This design was run with modified .lib files in place of the original ASAP7 PDK's. Gate delays, capacitances and power were changed (see the excerpt below), so these are not the results of the original ASAP7. The PDK's .lef, .gds and wire RC files are unchanged.

File: src/rtl/uart_tx.sv
// uart_tx - serial UART transmitter.
//
// Takes a word on a one-cycle tx_start strobe and sends it out LSB-first:
// start bit, DBIT data bits, an optional parity bit, then a stop period.
// Each start/data/parity bit lasts 16 s_ticks and the stop period lasts
// SB_TICK s_ticks. A one-cycle tx_done_tick marks the end of the frame.
//
// Optional feature: define UART_TX_PARITY_EN to insert an even-parity bit
// between the last data bit and the stop period.
//
// Parameters:
//   DBIT     data bits per frame (5..9)
//   SB_TICK  stop period in s_ticks (16 = 1, 24 = 1.5, 32 = 2 stop bits)
//
// Ports:
//   i_clk         system clock, rising edge
//   i_reset       synchronous active-high reset
//   s_tick        16x oversampling tick from the baud generator
//   tx_start      one-cycle send request, honoured only in IDLE
//   data_in       word to send, sampled on the accepted tx_start cycle
//   tx            serial line, registered, idles high
//   tx_busy       high from the cycle after acceptance through tx_done_tick
//   tx_done_tick  one-cycle pulse on the final stop tick
//
// state  | meaning
// -------+-------------------------------------------------
// IDLE   | line high, waiting for tx_start
// START  | line low for 16 ticks
// DATA   | line = b[0], 16 ticks per bit, shift after each
// PARITY | line = even parity of the word, 16 ticks
// STOP   | line high for SB_TICK ticks, then done pulse
module uart_tx #(
  parameter int DBIT    = 8,
  parameter int SB_TICK = 16
) (
  input  logic            i_clk,
  input  logic            i_reset,
  input  logic            s_tick,
  input  logic            tx_start,
  input  logic [DBIT-1:0] data_in,
  output logic            tx,
  output logic            tx_busy,
  output logic            tx_done_tick
);

  localparam int SW = (SB_TICK > 16) ? $clog2(SB_TICK) : 4;
  localparam int NW = (DBIT > 1) ? $clog2(DBIT) : 1;

  localparam logic [SW-1:0] S_BIT_LAST  = SW'(15);
  localparam logic [SW-1:0] S_STOP_LAST = SW'(SB_TICK - 1);
  localparam logic [NW-1:0] N_LAST      = NW'(DBIT - 1);

  typedef enum logic [2:0] {
    IDLE,
    START,
    DATA,
    PARITY,
    STOP
  } state_t;

  state_t          state_q, state_d;
  logic [SW-1:0]   s_q, s_d;
  logic [NW-1:0]   n_q, n_d;
  logic [DBIT-1:0] b_q, b_d;
  logic            tx_q, tx_d;
`ifdef UART_TX_PARITY_EN
  logic            p_q, p_d;
`endif

  always_ff @(posedge i_clk) begin
    if (i_reset) begin
      state_q <= IDLE;
      s_q     <= '0;
      n_q     <= '0;
      b_q     <= '0;
      tx_q    <= 1'b1;
`ifdef UART_TX_PARITY_EN
      p_q     <= 1'b0;
`endif
    end else begin
      state_q <= state_d;
      s_q     <= s_d;
      n_q     <= n_d;
      b_q     <= b_d;
      tx_q    <= tx_d;
`ifdef UART_TX_PARITY_EN
      p_q     <= p_d;
`endif
    end
  end

  // tx_d is a function of the current state, so the line follows the state
  // register by one clock; every bit is shifted equally and keeps its length.
  always_comb begin
    state_d      = state_q;
    s_d          = s_q;
    n_d          = n_q;
    b_d          = b_q;
    tx_d         = 1'b1;
    tx_done_tick = 1'b0;
`ifdef UART_TX_PARITY_EN
    p_d          = p_q;
`endif
    case (state_q)
      IDLE: begin
        tx_d = 1'b1;
        // a tick arriving with tx_start is not counted toward the start bit
        if (tx_start) begin
          state_d = START;
          s_d     = '0;
          b_d     = data_in;
`ifdef UART_TX_PARITY_EN
          p_d     = ^data_in;
`endif
        end
      end
      START: begin
        tx_d = 1'b0;
        if (s_tick) begin
          if (s_q == S_BIT_LAST) begin
            state_d = DATA;
            s_d     = '0;
            n_d     = '0;
          end else begin
            s_d = s_q + SW'(1);
          end
        end
      end
      DATA: begin
        tx_d = b_q[0];
        if (s_tick) begin
          if (s_q == S_BIT_LAST) begin
            s_d = '0;
            b_d = b_q >> 1;
            if (n_q == N_LAST) begin
`ifdef UART_TX_PARITY_EN
              state_d = PARITY;
`else
              state_d = STOP;
`endif
            end else begin
              n_d = n_q + NW'(1);
            end
          end else begin
            s_d = s_q + SW'(1);
          end
        end
      end
`ifdef UART_TX_PARITY_EN
      PARITY: begin
        tx_d = p_q;
        if (s_tick) begin
          if (s_q == S_BIT_LAST) begin
            state_d = STOP;
            s_d     = '0;
          end else begin
            s_d = s_q + SW'(1);
          end
        end
      end
`endif
      STOP: begin
        tx_d = 1'b1;
        if (s_tick) begin
          if (s_q == S_STOP_LAST) begin
            state_d = IDLE;
            s_d     = '0;
            // an abandoned frame must never report completion
            tx_done_tick = ~i_reset;
          end else begin
            s_d = s_q + SW'(1);
          end
        end
      end
      default: begin
        state_d = IDLE;
      end
    endcase
  end

  assign tx      = tx_q;
  assign tx_busy = (state_q != IDLE);

endmodule
File: config.mk
export PLATFORM = asap7
export DESIGN_NAME = uart_tx
export DESIGN_NICKNAME = d
export VERILOG_FILES = /design/src/rtl/uart_tx.sv
export SDC_FILE = /design/constraint.sdc
export NUM_CORES = 1
export LEC_CHECK = 0
export BUFFER_PORTS_ARGS = -buffer_cell BUFx4_ASAP7_75t_R
export CAP_MARGIN = 20
export CORE_UTILIZATION = 44
export CORNER = WC
export CTS_CLUSTER_SIZE = 12
export DETAILED_ROUTE_END_ITERATION = 12
export PLACE_DENSITY = 0.75
export SYNTH_ARGS = -nofsm -noshare
export SYNTH_HDL_FRONTEND = slang
export SYNTH_SLANG_ARGS = --single-unit
export WC_NLDM_LIB_FILES = /design/modified/asap7sc7p5t_AO_RVT_SS_nldm_211120.lib /design/modified/asap7sc7p5t_INVBUF_RVT_SS_nldm_220122.lib /design/modified/asap7sc7p5t_OA_RVT_SS_nldm_211120.lib /design/modified/asap7sc7p5t_SIMPLE_RVT_SS_nldm_211120.lib /design/modified/asap7sc7p5t_SEQ_RVT_SS_nldm_220123.lib
File: constraint.sdc
# times in ps, capacitances in fF
create_clock -name i_clk -period 460 [get_ports i_clk]
set_input_delay 46 -clock i_clk [delete_from_list [all_inputs] [get_ports i_clk]]
set_output_delay 46 -clock i_clk [all_outputs]
set_load 5 [all_outputs]
File: asap7_excerpts/config.mk
# Some lines of asap7/config.mk
# A value set with ?= is a default, which the design's own settings replace.
export DONT_USE_CELLS          = *x1p*_ASAP7* *xp*_ASAP7*
export DONT_USE_CELLS          += SDF* ICG*
export IO_PLACER_H             ?= M4
export IO_PLACER_V             ?= M5
export PLACE_DENSITY ?= 0.60
export MIN_ROUTING_LAYER       ?= M2
export MIN_CLK_ROUTING_LAYER   ?= M4
export MAX_ROUTING_LAYER       ?= M7
File: asap7_excerpts/tech.lef
# Some lines of asap7/lef/asap7_tech_1x_201209.lef
LAYER M2
  TYPE ROUTING ;
  DIRECTION HORIZONTAL ;
  WIDTH 0.018 ;
  PITCH 0.045 0.036 ;
END M2
LAYER M3
  TYPE ROUTING ;
  DIRECTION VERTICAL ;
  PITCH 0.036 ;
  WIDTH 0.018 ;
END M3
LAYER M4
  TYPE ROUTING ;
  DIRECTION HORIZONTAL ;
  PITCH 0.048 ;
  WIDTH 0.024 ;
END M4
LAYER M5
  TYPE ROUTING ;
  DIRECTION VERTICAL ;
  PITCH 0.048 ;
  WIDTH 0.024 ;
END M5
LAYER M6
  TYPE ROUTING ;
  DIRECTION HORIZONTAL ;
  PITCH 0.064 ;
  WIDTH 0.032 ;
END M6
LAYER M7
  TYPE ROUTING ;
  DIRECTION VERTICAL ;
  PITCH 0.064 ;
  WIDTH 0.032 ;
  TYPE ROUTING ;
  DIRECTION VERTICAL ;
END M7
# Some lines of asap7/lef/asap7sc7p5t_28_R_1x_220121a.lef
SITE asap7sc7p5t
  CLASS CORE ;
  SIZE 0.054 BY 0.270 ;
END asap7sc7p5t
File: asap7_excerpts/setRC.tcl
# Some lines of asap7/setRC.tcl
# kohm/um and fF/um, for estimates until the routed wires are extracted.
set_layer_rc -layer M2 -resistance 4.62311E-02 -capacitance 1.84542E-01
set_layer_rc -layer M3 -resistance 3.63251E-02 -capacitance 1.53955E-01
set_layer_rc -layer M4 -resistance 2.03083E-02 -capacitance 1.89434E-01
set_layer_rc -layer M5 -resistance 1.93005E-02 -capacitance 1.71593E-01
set_layer_rc -layer M6 -resistance 1.18619E-02 -capacitance 1.76146E-01
set_layer_rc -layer M7 -resistance 1.25311E-02 -capacitance 1.47030E-01
set_wire_rc -signal -resistance 3.23151E-02 -capacitance 1.73323E-01
set_wire_rc -clock -resistance 5.13971E-02 -capacitance 1.44549E-01
File: asap7_excerpts/modified/cells.lib
/* Modified .lib (not the original ASAP7 values) */
/* Excerpt of the modified library that the flow read. It holds, for a selection of cell families,
   the type with the most total area after synthesis of run 1. It also covers part of the worst
   setup path after layout of run 1. Delay tables are given for some arcs of that path, cut to the
   rows and columns near its slews and loads. The other tables are samples, cut to their first index
   points. All files have the units and conditions of the first. Other cells, attributes and tables
   are omitted. */
/* /design/modified/asap7sc7p5t_AO_RVT_SS_nldm_211120.lib (modified) */
library (asap7sc7p5t_AO_RVT_SS_nldm_211120) {
  delay_model : table_lookup;
  capacitive_load_unit (1,ff);
  leakage_power_unit : "1pW";
  time_unit : "1ps";
  voltage_unit : "1V";
  input_threshold_pct_fall : 50;
  input_threshold_pct_rise : 50;
  nom_voltage : 0.63;
  output_threshold_pct_fall : 50;
  output_threshold_pct_rise : 50;
  slew_lower_threshold_pct_fall : 10;
  slew_lower_threshold_pct_rise : 10;
  slew_upper_threshold_pct_fall : 90;
  slew_upper_threshold_pct_rise : 90;
  lu_table_template (delay_template_7x7_x1) {
    variable_1 : input_net_transition;
    variable_2 : total_output_net_capacitance;
  }
  power_lut_template (power_template_7x7_x1) {
    variable_1 : input_transition_time;
    variable_2 : total_output_net_capacitance;
  }
  cell (AOI211x1_ASAP7_75t_R) {
    area : 0.17496;
    leakage_power () {
      value : 1282.09;
    }
    pin (Y) {
      direction : output;
      function : "(!A1 * !B * !C) + (!A2 * !B * !C)";
      timing () {
        related_pin : "A1";
        timing_sense : negative_unate;
        timing_type : combinational;
        cell_rise (delay_template_7x7_x1) {
          index_1 ("5, 10, 20");
          index_2 ("0.72, 1.44");
          values ( \
            "15.9084, 21.4628", \
            "17.0358, 22.5947", \
            "18.8277, 24.4213" \
          );
        }
      }
      internal_power () {
        related_pin : "C";
        when : "(!A1 * !A2 * !B)";
        rise_power (power_template_7x7_x1) {
          index_1 ("5, 10, 20");
          index_2 ("0.72, 1.44, 2.88");
          values ( \
            "0.312893, 0.316244, 0.318696", \
            "0.306377, 0.310117, 0.314552", \
            "0.299436, 0.302356, 0.307991" \
          );
        }
      }
    }
    pin (A1) {
      direction : input;
      capacitance : 0.882448;
      rise_capacitance : 0.879435;
      fall_capacitance : 0.882448;
    }
    pin (A2) {
      direction : input;
      capacitance : 0.97772;
      rise_capacitance : 0.966699;
      fall_capacitance : 0.97772;
    }
    pin (B) {
      direction : input;
      capacitance : 0.951335;
      rise_capacitance : 0.941203;
      fall_capacitance : 0.951335;
    }
    pin (C) {
      direction : input;
      capacitance : 1.04911;
      rise_capacitance : 1.04911;
      fall_capacitance : 1.04581;
    }
  }
}
/* /design/modified/asap7sc7p5t_INVBUF_RVT_SS_nldm_220122.lib (modified) */
library (asap7sc7p5t_INVBUF_RVT_SS_nldm_211120) {
  lu_table_template (delay_template_7x7_x1) {
    variable_1 : input_net_transition;
    variable_2 : total_output_net_capacitance;
  }
  cell (BUFx12f_ASAP7_75t_R) {
    area : 0.26244;
    leakage_power () {
      value : 12220.6;
    }
    pin (Y) {
      direction : output;
      function : "A";
    }
    pin (A) {
      direction : input;
      capacitance : 2.69798;
      rise_capacitance : 2.69798;
      fall_capacitance : 2.69678;
    }
  }
  cell (BUFx6f_ASAP7_75t_R) {
    area : 0.1458;
    pin (Y) {
      direction : output;
      function : "A";
      timing () {
        related_pin : "A";
        timing_sense : positive_unate;
        timing_type : combinational;
        cell_rise (delay_template_7x7_x1) {
          index_1 ("20, 40, 80");
          index_2 ("2.88, 5.76, 11.52");
          values ( \
            "33.1347, 37.9051, 46.3678", \
            "41.5027, 46.2427, 54.8274", \
            "53.2933, 58.2803, 66.9869" \
          );
        }
      }
    }
    pin (A) {
      direction : input;
      capacitance : 1.38786;
      rise_capacitance : 1.38786;
      fall_capacitance : 1.38634;
    }
  }
  cell (INVx1_ASAP7_75t_R) {
    area : 0.04374;
    leakage_power () {
      value : 650.585;
    }
    pin (Y) {
      direction : output;
      function : "!A";
      timing () {
        related_pin : "A";
        timing_sense : negative_unate;
        timing_type : combinational;
        cell_rise (delay_template_7x7_x1) {
          index_1 ("5, 10");
          index_2 ("0.72, 1.44, 2.88");
          values ( \
            "8.2469, 12.1373, 19.8193", \
            "9.71556, 13.6328, 21.3236" \
          );
        }
      }
    }
    pin (A) {
      direction : input;
      capacitance : 0.694519;
      rise_capacitance : 0.694519;
      fall_capacitance : 0.693734;
    }
  }
}
/* /design/modified/asap7sc7p5t_OA_RVT_SS_nldm_211120.lib (modified) */
library (asap7sc7p5t_OA_RVT_SS_nldm_211120) {
  lu_table_template (delay_template_7x7_x1) {
    variable_1 : input_net_transition;
    variable_2 : total_output_net_capacitance;
  }
  power_lut_template (power_template_7x7_x1) {
    variable_1 : input_transition_time;
    variable_2 : total_output_net_capacitance;
  }
  cell (OA211x2_ASAP7_75t_R) {
    area : 0.11664;
    leakage_power () {
      value : 2312.06;
    }
    pin (Y) {
      direction : output;
      function : "(A1 * B * C) + (A2 * B * C)";
      timing () {
        related_pin : "A1";
        timing_sense : positive_unate;
        timing_type : combinational;
        cell_rise (delay_template_7x7_x1) {
          index_1 ("5, 10");
          index_2 ("1.44, 2.88, 5.76");
          values ( \
            "32.5372, 38.1482, 47.5407", \
            "33.7304, 39.3277, 48.7316" \
          );
        }
      }
      internal_power () {
        related_pin : "C";
        when : "(!A1 * A2 * B)";
        rise_power (power_template_7x7_x1) {
          index_1 ("5, 10, 20");
          index_2 ("1.44, 2.88");
          values ( \
            "0.15574, 0.159822", \
            "0.155008, 0.159101", \
            "0.153719, 0.158137" \
          );
        }
      }
    }
    pin (A1) {
      direction : input;
      capacitance : 0.470619;
      rise_capacitance : 0.468056;
      fall_capacitance : 0.470619;
    }
    pin (A2) {
      direction : input;
      capacitance : 0.500659;
      rise_capacitance : 0.500659;
      fall_capacitance : 0.500191;
    }
    pin (B) {
      direction : input;
      capacitance : 0.37954;
      rise_capacitance : 0.37954;
      fall_capacitance : 0.374332;
    }
    pin (C) {
      direction : input;
      capacitance : 0.390162;
      rise_capacitance : 0.390162;
      fall_capacitance : 0.383;
    }
  }
}
/* /design/modified/asap7sc7p5t_SIMPLE_RVT_SS_nldm_211120.lib (modified) */
library (asap7sc7p5t_SIMPLE_RVT_SS_nldm_211120) {
  lu_table_template (delay_template_7x7_x1) {
    variable_1 : input_net_transition;
    variable_2 : total_output_net_capacitance;
  }
  cell (AND2x2_ASAP7_75t_R) {
    area : 0.08748;
    leakage_power () {
      value : 2506.89;
    }
    pin (Y) {
      direction : output;
      function : "(A * B)";
    }
    pin (A) {
      direction : input;
      capacitance : 0.380372;
      rise_capacitance : 0.380372;
      fall_capacitance : 0.371581;
    }
    pin (B) {
      direction : input;
      capacitance : 0.41683;
      rise_capacitance : 0.416405;
      fall_capacitance : 0.41683;
    }
  }
  cell (AND3x4_ASAP7_75t_R) {
    area : 0.20412;
    pin (Y) {
      direction : output;
      function : "(A * B * C)";
      timing () {
        related_pin : "B";
        timing_sense : positive_unate;
        timing_type : combinational;
        cell_rise (delay_template_7x7_x1) {
          index_1 ("40, 80");
          index_2 ("2.88, 5.76");
          values ( \
            "51.8413, 58.8335", \
            "61.2164, 68.3758" \
          );
        }
      }
    }
    pin (A) {
      direction : input;
      capacitance : 0.790203;
      rise_capacitance : 0.789807;
      fall_capacitance : 0.790203;
    }
    pin (B) {
      direction : input;
      capacitance : 0.754494;
      rise_capacitance : 0.754494;
      fall_capacitance : 0.726534;
    }
    pin (C) {
      direction : input;
      capacitance : 0.781576;
      rise_capacitance : 0.781576;
      fall_capacitance : 0.751862;
    }
  }
  cell (AND5x2_ASAP7_75t_R) {
    area : 0.2916;
    pin (Y) {
      direction : output;
      function : "(A * B * C * D * E)";
      timing () {
        related_pin : "B";
        timing_sense : positive_unate;
        timing_type : combinational;
        cell_rise (delay_template_7x7_x1) {
          index_1 ("10, 20");
          index_2 ("5.76, 11.52");
          values ( \
            "72.9566, 95.0907", \
            "75.7366, 97.8746" \
          );
        }
      }
    }
    pin (A) {
      direction : input;
      capacitance : 0.791192;
      rise_capacitance : 0.788995;
      fall_capacitance : 0.791192;
    }
    pin (B) {
      direction : input;
      capacitance : 0.752338;
      rise_capacitance : 0.752338;
      fall_capacitance : 0.726093;
    }
    pin (C) {
      direction : input;
      capacitance : 0.775468;
      rise_capacitance : 0.775468;
      fall_capacitance : 0.748683;
    }
    pin (D) {
      direction : input;
      capacitance : 0.749687;
      rise_capacitance : 0.749687;
      fall_capacitance : 0.716686;
    }
    pin (E) {
      direction : input;
      capacitance : 0.73786;
      rise_capacitance : 0.73786;
      fall_capacitance : 0.705666;
    }
  }
  cell (NAND2x1_ASAP7_75t_R) {
    area : 0.08748;
    leakage_power () {
      value : 815.92;
    }
    pin (Y) {
      direction : output;
      function : "(!A) + (!B)";
      timing () {
        related_pin : "A";
        timing_sense : negative_unate;
        timing_type : combinational;
        cell_rise (delay_template_7x7_x1) {
          index_1 ("5, 10, 20");
          index_2 ("0.72, 1.44");
          values ( \
            "18.5683, 24.4561", \
            "20.6079, 26.5462", \
            "24.9963, 30.8986" \
          );
        }
      }
    }
    pin (A) {
      direction : input;
      capacitance : 1.14687;
      rise_capacitance : 1.14687;
      fall_capacitance : 1.1066;
    }
    pin (B) {
      direction : input;
      capacitance : 1.14631;
      rise_capacitance : 1.1462;
      fall_capacitance : 1.14631;
    }
  }
  cell (NOR3x1_ASAP7_75t_R) {
    area : 0.16038;
    leakage_power () {
      value : 1915.67;
    }
    pin (Y) {
      direction : output;
      function : "(!A * !B * !C)";
      timing () {
        related_pin : "B";
        timing_sense : negative_unate;
        timing_type : combinational;
        cell_rise (delay_template_7x7_x1) {
          index_1 ("20, 40, 80");
          index_2 ("1.44, 2.88, 5.76");
          values ( \
            "35.4233, 48.422, 74.1318", \
            "41.6209, 55.1412, 80.7847", \
            "49.2394, 65.5563, 93.8976" \
          );
        }
      }
    }
    pin (A) {
      direction : input;
      capacitance : 1.44688;
      rise_capacitance : 1.44688;
      fall_capacitance : 1.44138;
    }
    pin (B) {
      direction : input;
      capacitance : 1.40254;
      rise_capacitance : 1.36049;
      fall_capacitance : 1.40254;
    }
    pin (C) {
      direction : input;
      capacitance : 1.34975;
      rise_capacitance : 1.29946;
      fall_capacitance : 1.34975;
    }
  }
  cell (OR3x1_ASAP7_75t_R) {
    area : 0.08748;
    leakage_power () {
      value : 1466.12;
    }
    pin (Y) {
      direction : output;
      function : "(A) + (B) + (C)";
      timing () {
        related_pin : "A";
        timing_sense : positive_unate;
        timing_type : combinational;
        cell_rise (delay_template_7x7_x1) {
          index_1 ("5, 10");
          index_2 ("0.72, 1.44, 2.88");
          values ( \
            "16.3632, 20.5085, 28.452", \
            "17.8466, 22.0124, 29.9932" \
          );
        }
      }
    }
    pin (A) {
      direction : input;
      capacitance : 0.631556;
      rise_capacitance : 0.631556;
      fall_capacitance : 0.630705;
    }
    pin (B) {
      direction : input;
      capacitance : 0.587538;
      rise_capacitance : 0.579955;
      fall_capacitance : 0.587538;
    }
    pin (C) {
      direction : input;
      capacitance : 0.588138;
      rise_capacitance : 0.577863;
      fall_capacitance : 0.588138;
    }
  }
  cell (XNOR2x2_ASAP7_75t_R) {
    area : 0.16038;
    leakage_power () {
      value : 4657.54;
    }
    pin (Y) {
      direction : output;
      function : "(A * B) + (!A * !B)";
      timing () {
        related_pin : "A";
        timing_sense : positive_unate;
        timing_type : combinational;
        when : "B";
        cell_rise (delay_template_7x7_x1) {
          index_1 ("5, 10, 20");
          index_2 ("1.44, 2.88");
          values ( \
            "38.9933, 46.1896", \
            "40.6116, 47.8104", \
            "43.801, 50.9866" \
          );
        }
      }
    }
    pin (A) {
      direction : input;
      capacitance : 1.08263;
      rise_capacitance : 1.08165;
      fall_capacitance : 1.08263;
    }
    pin (B) {
      direction : input;
      capacitance : 1.03055;
      rise_capacitance : 1.03055;
      fall_capacitance : 0.928378;
    }
  }
}
/* /design/modified/asap7sc7p5t_SEQ_RVT_SS_nldm_220123.lib (modified) */
library (asap7sc7p5t_SEQ_RVT_SS_nldm_220123) {
  lu_table_template (delay_template_7x7) {
    variable_1 : input_net_transition;
    variable_2 : total_output_net_capacitance;
  }
  power_lut_template (passive_power_template_7x1) {
    variable_1 : input_transition_time;
  }
  cell (DFFHQNx1_ASAP7_75t_R) {
    area : 0.2916;
    leakage_power () {
      value : 2235.25;
    }
    pin (QN) {
      direction : output;
      function : "IQN";
      timing () {
        related_pin : "CLK";
        timing_sense : non_unate;
        timing_type : rising_edge;
        cell_fall (delay_template_7x7) {
          index_1 ("40, 80");
          index_2 ("0.72, 1.44, 2.88, 5.76");
          values ( \
            "86.079, 94.8769, 108.746, 128.946", \
            "97.3567, 106.145, 120.009, 140.206" \
          );
        }
      }
    }
    pin (CLK) {
      direction : input;
      capacitance : 0.384109;
      rise_capacitance : 0.384048;
      fall_capacitance : 0.384109;
      internal_power () {
        when : "(!D * !QN)";
        fall_power (passive_power_template_7x1) {
          index_1 ("5, 10");
          values ( \
            "0.451302, 0.449199" \
          );
        }
      }
    }
    pin (D) {
      direction : input;
      capacitance : 0.451264;
      rise_capacitance : 0.451264;
      fall_capacitance : 0.446045;
    }
    ff (IQN,IQNN) {
      clocked_on : "CLK";
      next_state : "!D";
    }
  }
}
# results with the modified .lib
The excerpt's cells in the synthesized netlist of run 1
Instances and area: DFFHQNx1 (count 19, area 5.540 um^2); AOI211x1 (count 9, area 1.575 um^2); OA211x2 (count 8, area 0.933 um^2); NAND2x1 (count 10, area 0.875 um^2); INVx1 (count 13, area 0.569 um^2); BUFx12f (count 2, area 0.525 um^2); NOR3x1 (count 3, area 0.481 um^2); BUFx6f (count 3, area 0.437 um^2); OR3x1 (count 5, area 0.437 um^2); AND2x2 (count 4, area 0.350 um^2); XNOR2x2 (count 1, area 0.160 um^2); types not in the excerpt (16) (count 39, area 3.995 um^2); total (count 116, area 15.878 um^2).

Cell delays on the worst setup path of the routed design of run 1
With extracted wires. A load is pins plus wire; the timer also models wire resistance, so a delay can differ from the table's value at that load.

Path type: reg2out. Clock arrival at the launching flip-flop: 86.6 ps.

Arcs: DFFHQNx1 (arc CLK -> QN, transitions rise -> fall, input wire delay 0.0 ps, input slew 57.3 ps, load 2.62 fF, arc delay 111.0 ps, arrival at the output 197.6 ps); NOR3x1 (arc B -> Y, transitions fall -> rise, input wire delay 0.4 ps, input slew 56.2 ps, load 1.68 fF, arc delay 47.1 ps, arrival at the output 245.0 ps); AND3x4 (arc B -> Y, transitions rise -> rise, input wire delay 0.2 ps, input slew 61.7 ps, load 1.58 fF, arc delay 53.7 ps, arrival at the output 298.9 ps); AND5x2 (arc B -> Y, transitions rise -> rise, input wire delay 0.1 ps, input slew 19.5 ps, load 1.55 fF, arc delay 59.4 ps, arrival at the output 358.4 ps); BUFx6f (arc A -> Y, transitions rise -> rise, input wire delay 0.1 ps, input slew 30.1 ps, load 5.14 fF, arc delay 40.8 ps, arrival at the output 399.4 ps).

Arrival time: 400.0 ps. Data required time: 414.0 ps. Slack: 14.0 ps.

# results with the modified .lib
==> flow_summary.json, run 1 <==
{
  "setup_tns_ps": 0,
  "dpl.hpwl_um": 202,
  "critPathTopFamily": "simple AND/OR/NAND/NOR gates",
  "clock_latency_ps": 88,
  "skew_ps": 7.11,
  "ys.flop_type": "DFFHQNx1",
  "yosysTopAreaCellShare": 0.349,
  "overflow": 0,
  "synthCells": 116,
  "critPathMaxFanout": 2,
  "fin_crit_sh": 0.970,
  "place_inst": 171,
  "root_buffer": "BUFx2",
  "stdcell_count": 180,
  "hold_class": "input pin to register",
  "grt_pass1_vias": 1033,
  "setup_viol": 0,
  "netlist_area_um2": 15.9,
  "diodes": 0,
  "ir_drop_v": 0.00121,
  "worstPathArrival_ps": 400,
  "wirelength_um": 269,
  "row_count": 21,
  "cp_slowest_stage_delay_ps": 111,
  "avgSynthCellArea_um2": 0.137,
  "fmax_mhz": 2240,
  "syn_to_final_growth_pct": 18.8,
  "cts_tree": "built",
  "worstSetupStartpointType": "register",
  "layout_min_cycle_time_ps": 446,
  "drv_slew": 0,
  "drc": 0,
  "worst_slew_pin_slew_ps": 163,
  "dieWidth_um": 8.01,
  "clkSinkCount": 19,
  "post-route-util": 0.560,
  "dieArea_um2": 64.1,
  "grt_max_degree": 17,
  "whs_ps": 14.0,
  "io_pins": 15,
  "start_util": 0.471,
  "detail_route.iter0.violations": 35,
  "slew_headroom": 0.489,
  "rsz0062_at_grt": "no",
  "antenna_left": 0,
  "htreeDepth": 1,
  "synthTopCellsByArea": "DFFHQNx1 35%, AOI211x1 9.9%, OA211x2 5.9%",
  "worstPathCellList": "NOR3x1 > AND3x4 > AND5x2 > BUFx6f",
  "firstDrtPassIters": 2,
  "wl_per_cell_um": 1.49,
  "critical_path_buf_inv_count": 1,
  "finalHoldViolCount": 0,
  "async_flop_share": 0,
  "status": "finished clean",
  "hold_buffers": 0,
  "gp_congestion": 0.470,
  "portBuffers": 14,
  "yosysUniqueCellTypes": 27,
  "ys_ff_latch": 19,
  "syn_nets": 128,
  "cts_buffer_depth": 2,
  "crit_required_ps": 414,
  "power_per_cell_area_mw_per_mm2": 3990,
  "ys_seq_area_frac": 0.349,
  "dieHeight_um": 8.01,
  "crit_path_end_kind": "output pin",
  "final_nets": 151,
  "grt_pass1_wl_um": 454,
  "synth_top_area_cell": "DFFHQNx1",
  "viasPerCell": 6.21,
  "post-synth-top-count-cell": "DFFHQNx1",
  "clk_transition_reported_paths_ps": 59,
  "coreArea_um2": 33.7,
  "grt.total_usage": 0.0539,
  "route.vias.total": 1118,
  "drive_gt1_frac": 0.406,
  "critPathKind": "register to output pin",
  "cap_violations": 0,
  "p_leak_nw": 213,
  "crit_slowest_cell": "DFFHQNx1",
  "p_total_mw": 0.0752,
  "ys_warn_count": 1,
  "synth_common_cells": "19 x DFFHQNx1, 13 x INVx1, 10 x NAND2x1",
  "cts_buffers": 3
}
-- routing by layer --
| layer | up-vias | routed length [um] | GRT usage |
|---|---|---|---|
| M1 | 454 | - | - |
| M2 | 585 | 105 | 0.123 |
| M3 | 66 | 126 | 0.0999 |
| M4 | 13 | 26 | 0.0226 |
| M5 | 0 | 11 | 0.0197 |
| M6 | 0 | 0 | 0 |
| M7 | - | 0 | 0 |
-- cells by family after synthesis --
logic type                after synthesis  synth area share
xor gates and xnor gates                1            0.0101
and+or+nand+nor                        40             0.249
DFF                                    19             0.349
buffers and inverters                  19             0.101
AOI/OAI and AO/OA                      37             0.291
-- state kept, by name (all words and copies together) (netlist names) --
| name | cells |
|---|---|
| state_q | 3 |
| s_q | 4 |
| n_q | 3 |
| tx | 1 |
| b_q | 8 |
-- worst paths after layout --
kind                  end        from  slack, ps  depth (start not counted)
min reg2reg        b_q[6]      b_q[6]         83                          1
max          tx_done_tick      s_q[2]         14                          4
min            state_q[0]     i_reset         14                          3
max reg2reg        s_q[0]  state_q[1]         37                          5
-- worst min-delay path: cells and delay by family --
family                 cells  cell delay [ps]
buffers and inverters      2               61
AO/OA/AOI/OAI              1               29
-- area by class of cell --
cell class / instances / area, um^2
well taps: 42 / 1.22
inverters: 13 / 0.569
repair buffers: 24 / 2.20
fillers: 171 / 14.8
clock buffers: 4 / 0.292
multi-input cells: 78 / 9.03
flip-flops and latches: 19 / 5.55
-- stage by stage --
stage          setup WS (ps)  cell area, um^2
2_1_floorplan           70.9             15.9
3_3_place_gp            45.0             17.9
3_5_place_dp            39.9             17.9
4_1_cts                 2.27             18.6
5_1_grt                0.942             18.9
6_report                14.0             18.9
-- what timing repair did --
item	CTS	global route
endpoints found under the setup margin	1	1
resized for setup	5	1
setup buffers	4	1
pin swaps	2	3
-- cells in the final DEF, fill, tap and decap left out --
master and count:
AND5x2 1, NOR3x1 3, AO21x1 4, OA211x2 8
AND3x4 1, OAI21x1 2, BUFx6f 1, BUFx2 14
DFFHQNx2 1, BUFx4 13, INVx1 13, NAND2x2 1
NOR2x2 1, NAND2x1 10, AO32x1 2, NOR2x1 5
XNOR2x2 1, OR4x1 1, AND3x2 1, AND4x1 2
OA21x2 7, DFFHQNx1 18, AOI21x1 5, AND3x1 2
AND2x2 4, AOI211x1 9, OR5x1 1, OR3x1 5
OR2x2 2
-- report_power, final --
part | internal, mW | switching (mW) | total (mW)
Combinational | 0.00785 | 0.00632 | 0.0143
Sequential | 0.0402 | 0.00137 | 0.0416
Clock | 0.00837 | 0.0109 | 0.0193
Note: power is estimated with default switching activity, not from simulation.
==> run 2: changes to the inputs <==
- CORE_MARGIN: not set -> 0.75
# results with the modified .lib
==> flow_summary.json, run 2 (same netlist as run 1, synthesis figures left out) <==
{
  "regMostFlops": "b_q",
  "largest_register_ffs": 8,
  "switching_share": 0.250,
  "top_regs": "b_q: 8 flops, s_q: 4 flops",
  "post-route-util": 0.533,
  "layout_min_cycle_time_ps": 458,
  "slew_headroom": 0.683,
  "p_total_mw": 0.0755,
  "drc": 0,
  "reg2reg_to": "s_q[0]",
  "skew_ps": 10.8,
  "rrSetupSlack_ps": 46,
  "ir_drop_v": 0.000868,
  "row_count": 22,
  "dieArea_um2": 56.4,
  "worstSetupStartpointType": "register",
  "crit_required_ps": 414,
  "diodes": 0,
  "fin_crit_sh": 0.997,
  "timing.critical_path.to": "tx_done_tick",
  "cts_buffer_depth": 2,
  "wirelength_um": 271,
  "cts_buffers": 3,
  "coreArea_um2": 35.6,
  "finalHoldViolCount": 0,
  "htreeDepth": 1,
  "grt.total_usage": 0.0664,
  "portBuffers": 14,
  "final_common_cell": "DFFHQNx1",
  "clock_latency_ps": 91,
  "gp_congestion": 0.483,
  "syn_to_final_growth_pct": 19.5,
  "worstPathArrival_ps": 412,
  "critPathMaxFanout": 2,
  "grt_max_degree": 17,
  "fmax_mhz": 2180,
  "fillers": 190,
  "root_buffer": "BUFx2",
  "p_sw_mw": 0.0189,
  "start_util": 0.446,
  "firstDrtPassIters": 2,
  "crit_path_end_kind": "output pin",
  "critPathKind": "register to output pin",
  "worst_slew_pin_slew_ps": 101,
  "whs_ps": 6.42,
  "power_per_cell_area_mw_per_mm2": 3980,
  "grt_pass1_wl_um": 467,
  "p_leak_nw": 215,
  "dpl.hpwl_um": 199,
  "rsz0062_at_grt": "yes",
  "r2r-start": "state_q[0]",
  "viasPerCell": 6.13,
  "drv_slew": 0,
  "overflow": 0,
  "clk_transition_reported_paths_ps": 64,
  "clkSinkCount": 19,
  "cp-startpoint": "s_q[2]",
  "reg2regPathDepth": 5,
  "detail_route.iter0.violations": 4,
  "antenna_left": 0,
  "min_path_cells": 2,
  "status": "finished clean",
  "dieHeight_um": 7.51,
  "setup_viol": 0,
  "hold_class": "input pin to register",
  "p_clk_frac": 0.259,
  "drive_gt1_frac": 0.413,
  "layout_common_cells": "17 x DFFHQNx1, 13 x INVx1, 13 x BUFx4, 12 x BUFx2, 10 x NAND2x1",
  "p_seq_frac": 0.553,
  "route.vias.total": 1115,
  "grt_pass1_vias": 1126,
  "wl_per_cell_um": 1.49,
  "cap_violations": 0,
  "p_int_mw": 0.0564,
  "dieWidth_um": 7.51,
  "cts_tree": "built",
  "io_pins": 15,
  "final_nets": 151,
  "comb_power_share": 0.188
}
## run 2: cell count changes in the layout (fill, tap and decap cells not counted)
| cell | before | now |
|---|---|---|
| DFFHQNx2 | 1 | 2 |
| DFFHQNx1 | 18 | 17 |
| BUFx3 | 0 | 2 |
| BUFx2 | 14 | 12 |
## run 2: cell type report
cell class,count,area (um^2),share of cell area
Clock buffer,4,0.292,0.0154
Inverter,13,0.569,0.0300
Multi-Input combinational cell,78,9.03,0.476
Sequential cell,19,5.57,0.294
Tap cell,44,1.28,0.0676
Timing Repair Buffer,24,2.23,0.118
## run 2: worst max-delay path: stages, from the launching register on
cell	delay, ps
DFFHQNx1	111
NOR3x1	48
AND3x4	54
AND5x2	67
BUFx6f	41
## run 2: metrics by stage
| stage | instances | setup TNS, ps | worst slack, ps | cell area (um^2) |
|---|---|---|---|---|
| 2_1_floorplan | 116 | 0 | 70.9 | 15.9 |
| 3_3_place_gp | 172 | 0 | 47.2 | 17.9 |
| 3_5_place_dp | 172 | 0 | 42.7 | 17.9 |
| 4_1_cts | 182 | 0 | 1.16 | 19.0 |
| 5_1_grt | 182 | -13.0 | -13.0 | 19.0 |
| 6_report | 182 | 0 | 1.53 | 19.0 |
## run 2: layer usage
metal,GRT usage,part of all wire,wire length (um)
M4,0.0287,0.063,17
M2,0.125,0.39,107
M6,0,0,0
M5,0.0273,0.030,8
M3,0.141,0.51,138
M7,0,0,0
## run 2: power groups by stage
stage / registers, mW / clock network, mW / logic, mW
2_1_floorplan: 0.0429 / 0 / 0.0105
3_3_place_gp: 0.0433 / 0 / 0.0139
3_5_place_dp: 0.0433 / 0 / 0.0141
4_1_cts: 0.0418 / 0.0199 / 0.0142
5_1_grt: 0.0419 / 0.0209 / 0.0149
6_report: 0.0418 / 0.0196 / 0.0142
## run 2: worst min path at each step
stage             from  slack (ps)  endpoint
3_5_place_dp    b_q[5]          83    b_q[5]
6_report       i_reset           6    b_q[5]
5_1_grt        i_reset           3    n_q[1]
2_1_floorplan  i_reset          42    s_q[0]
3_3_place_gp    b_q[5]          83    b_q[5]
4_1_cts        i_reset           6    n_q[1]
## run 2: what timing repair did
item,4_1_cts,5_1_grt
hold buffers,0,0
setup buffers,6,0
pin swaps,2,1
endpoints found under the setup margin,2,2
gates resized for setup,6,1
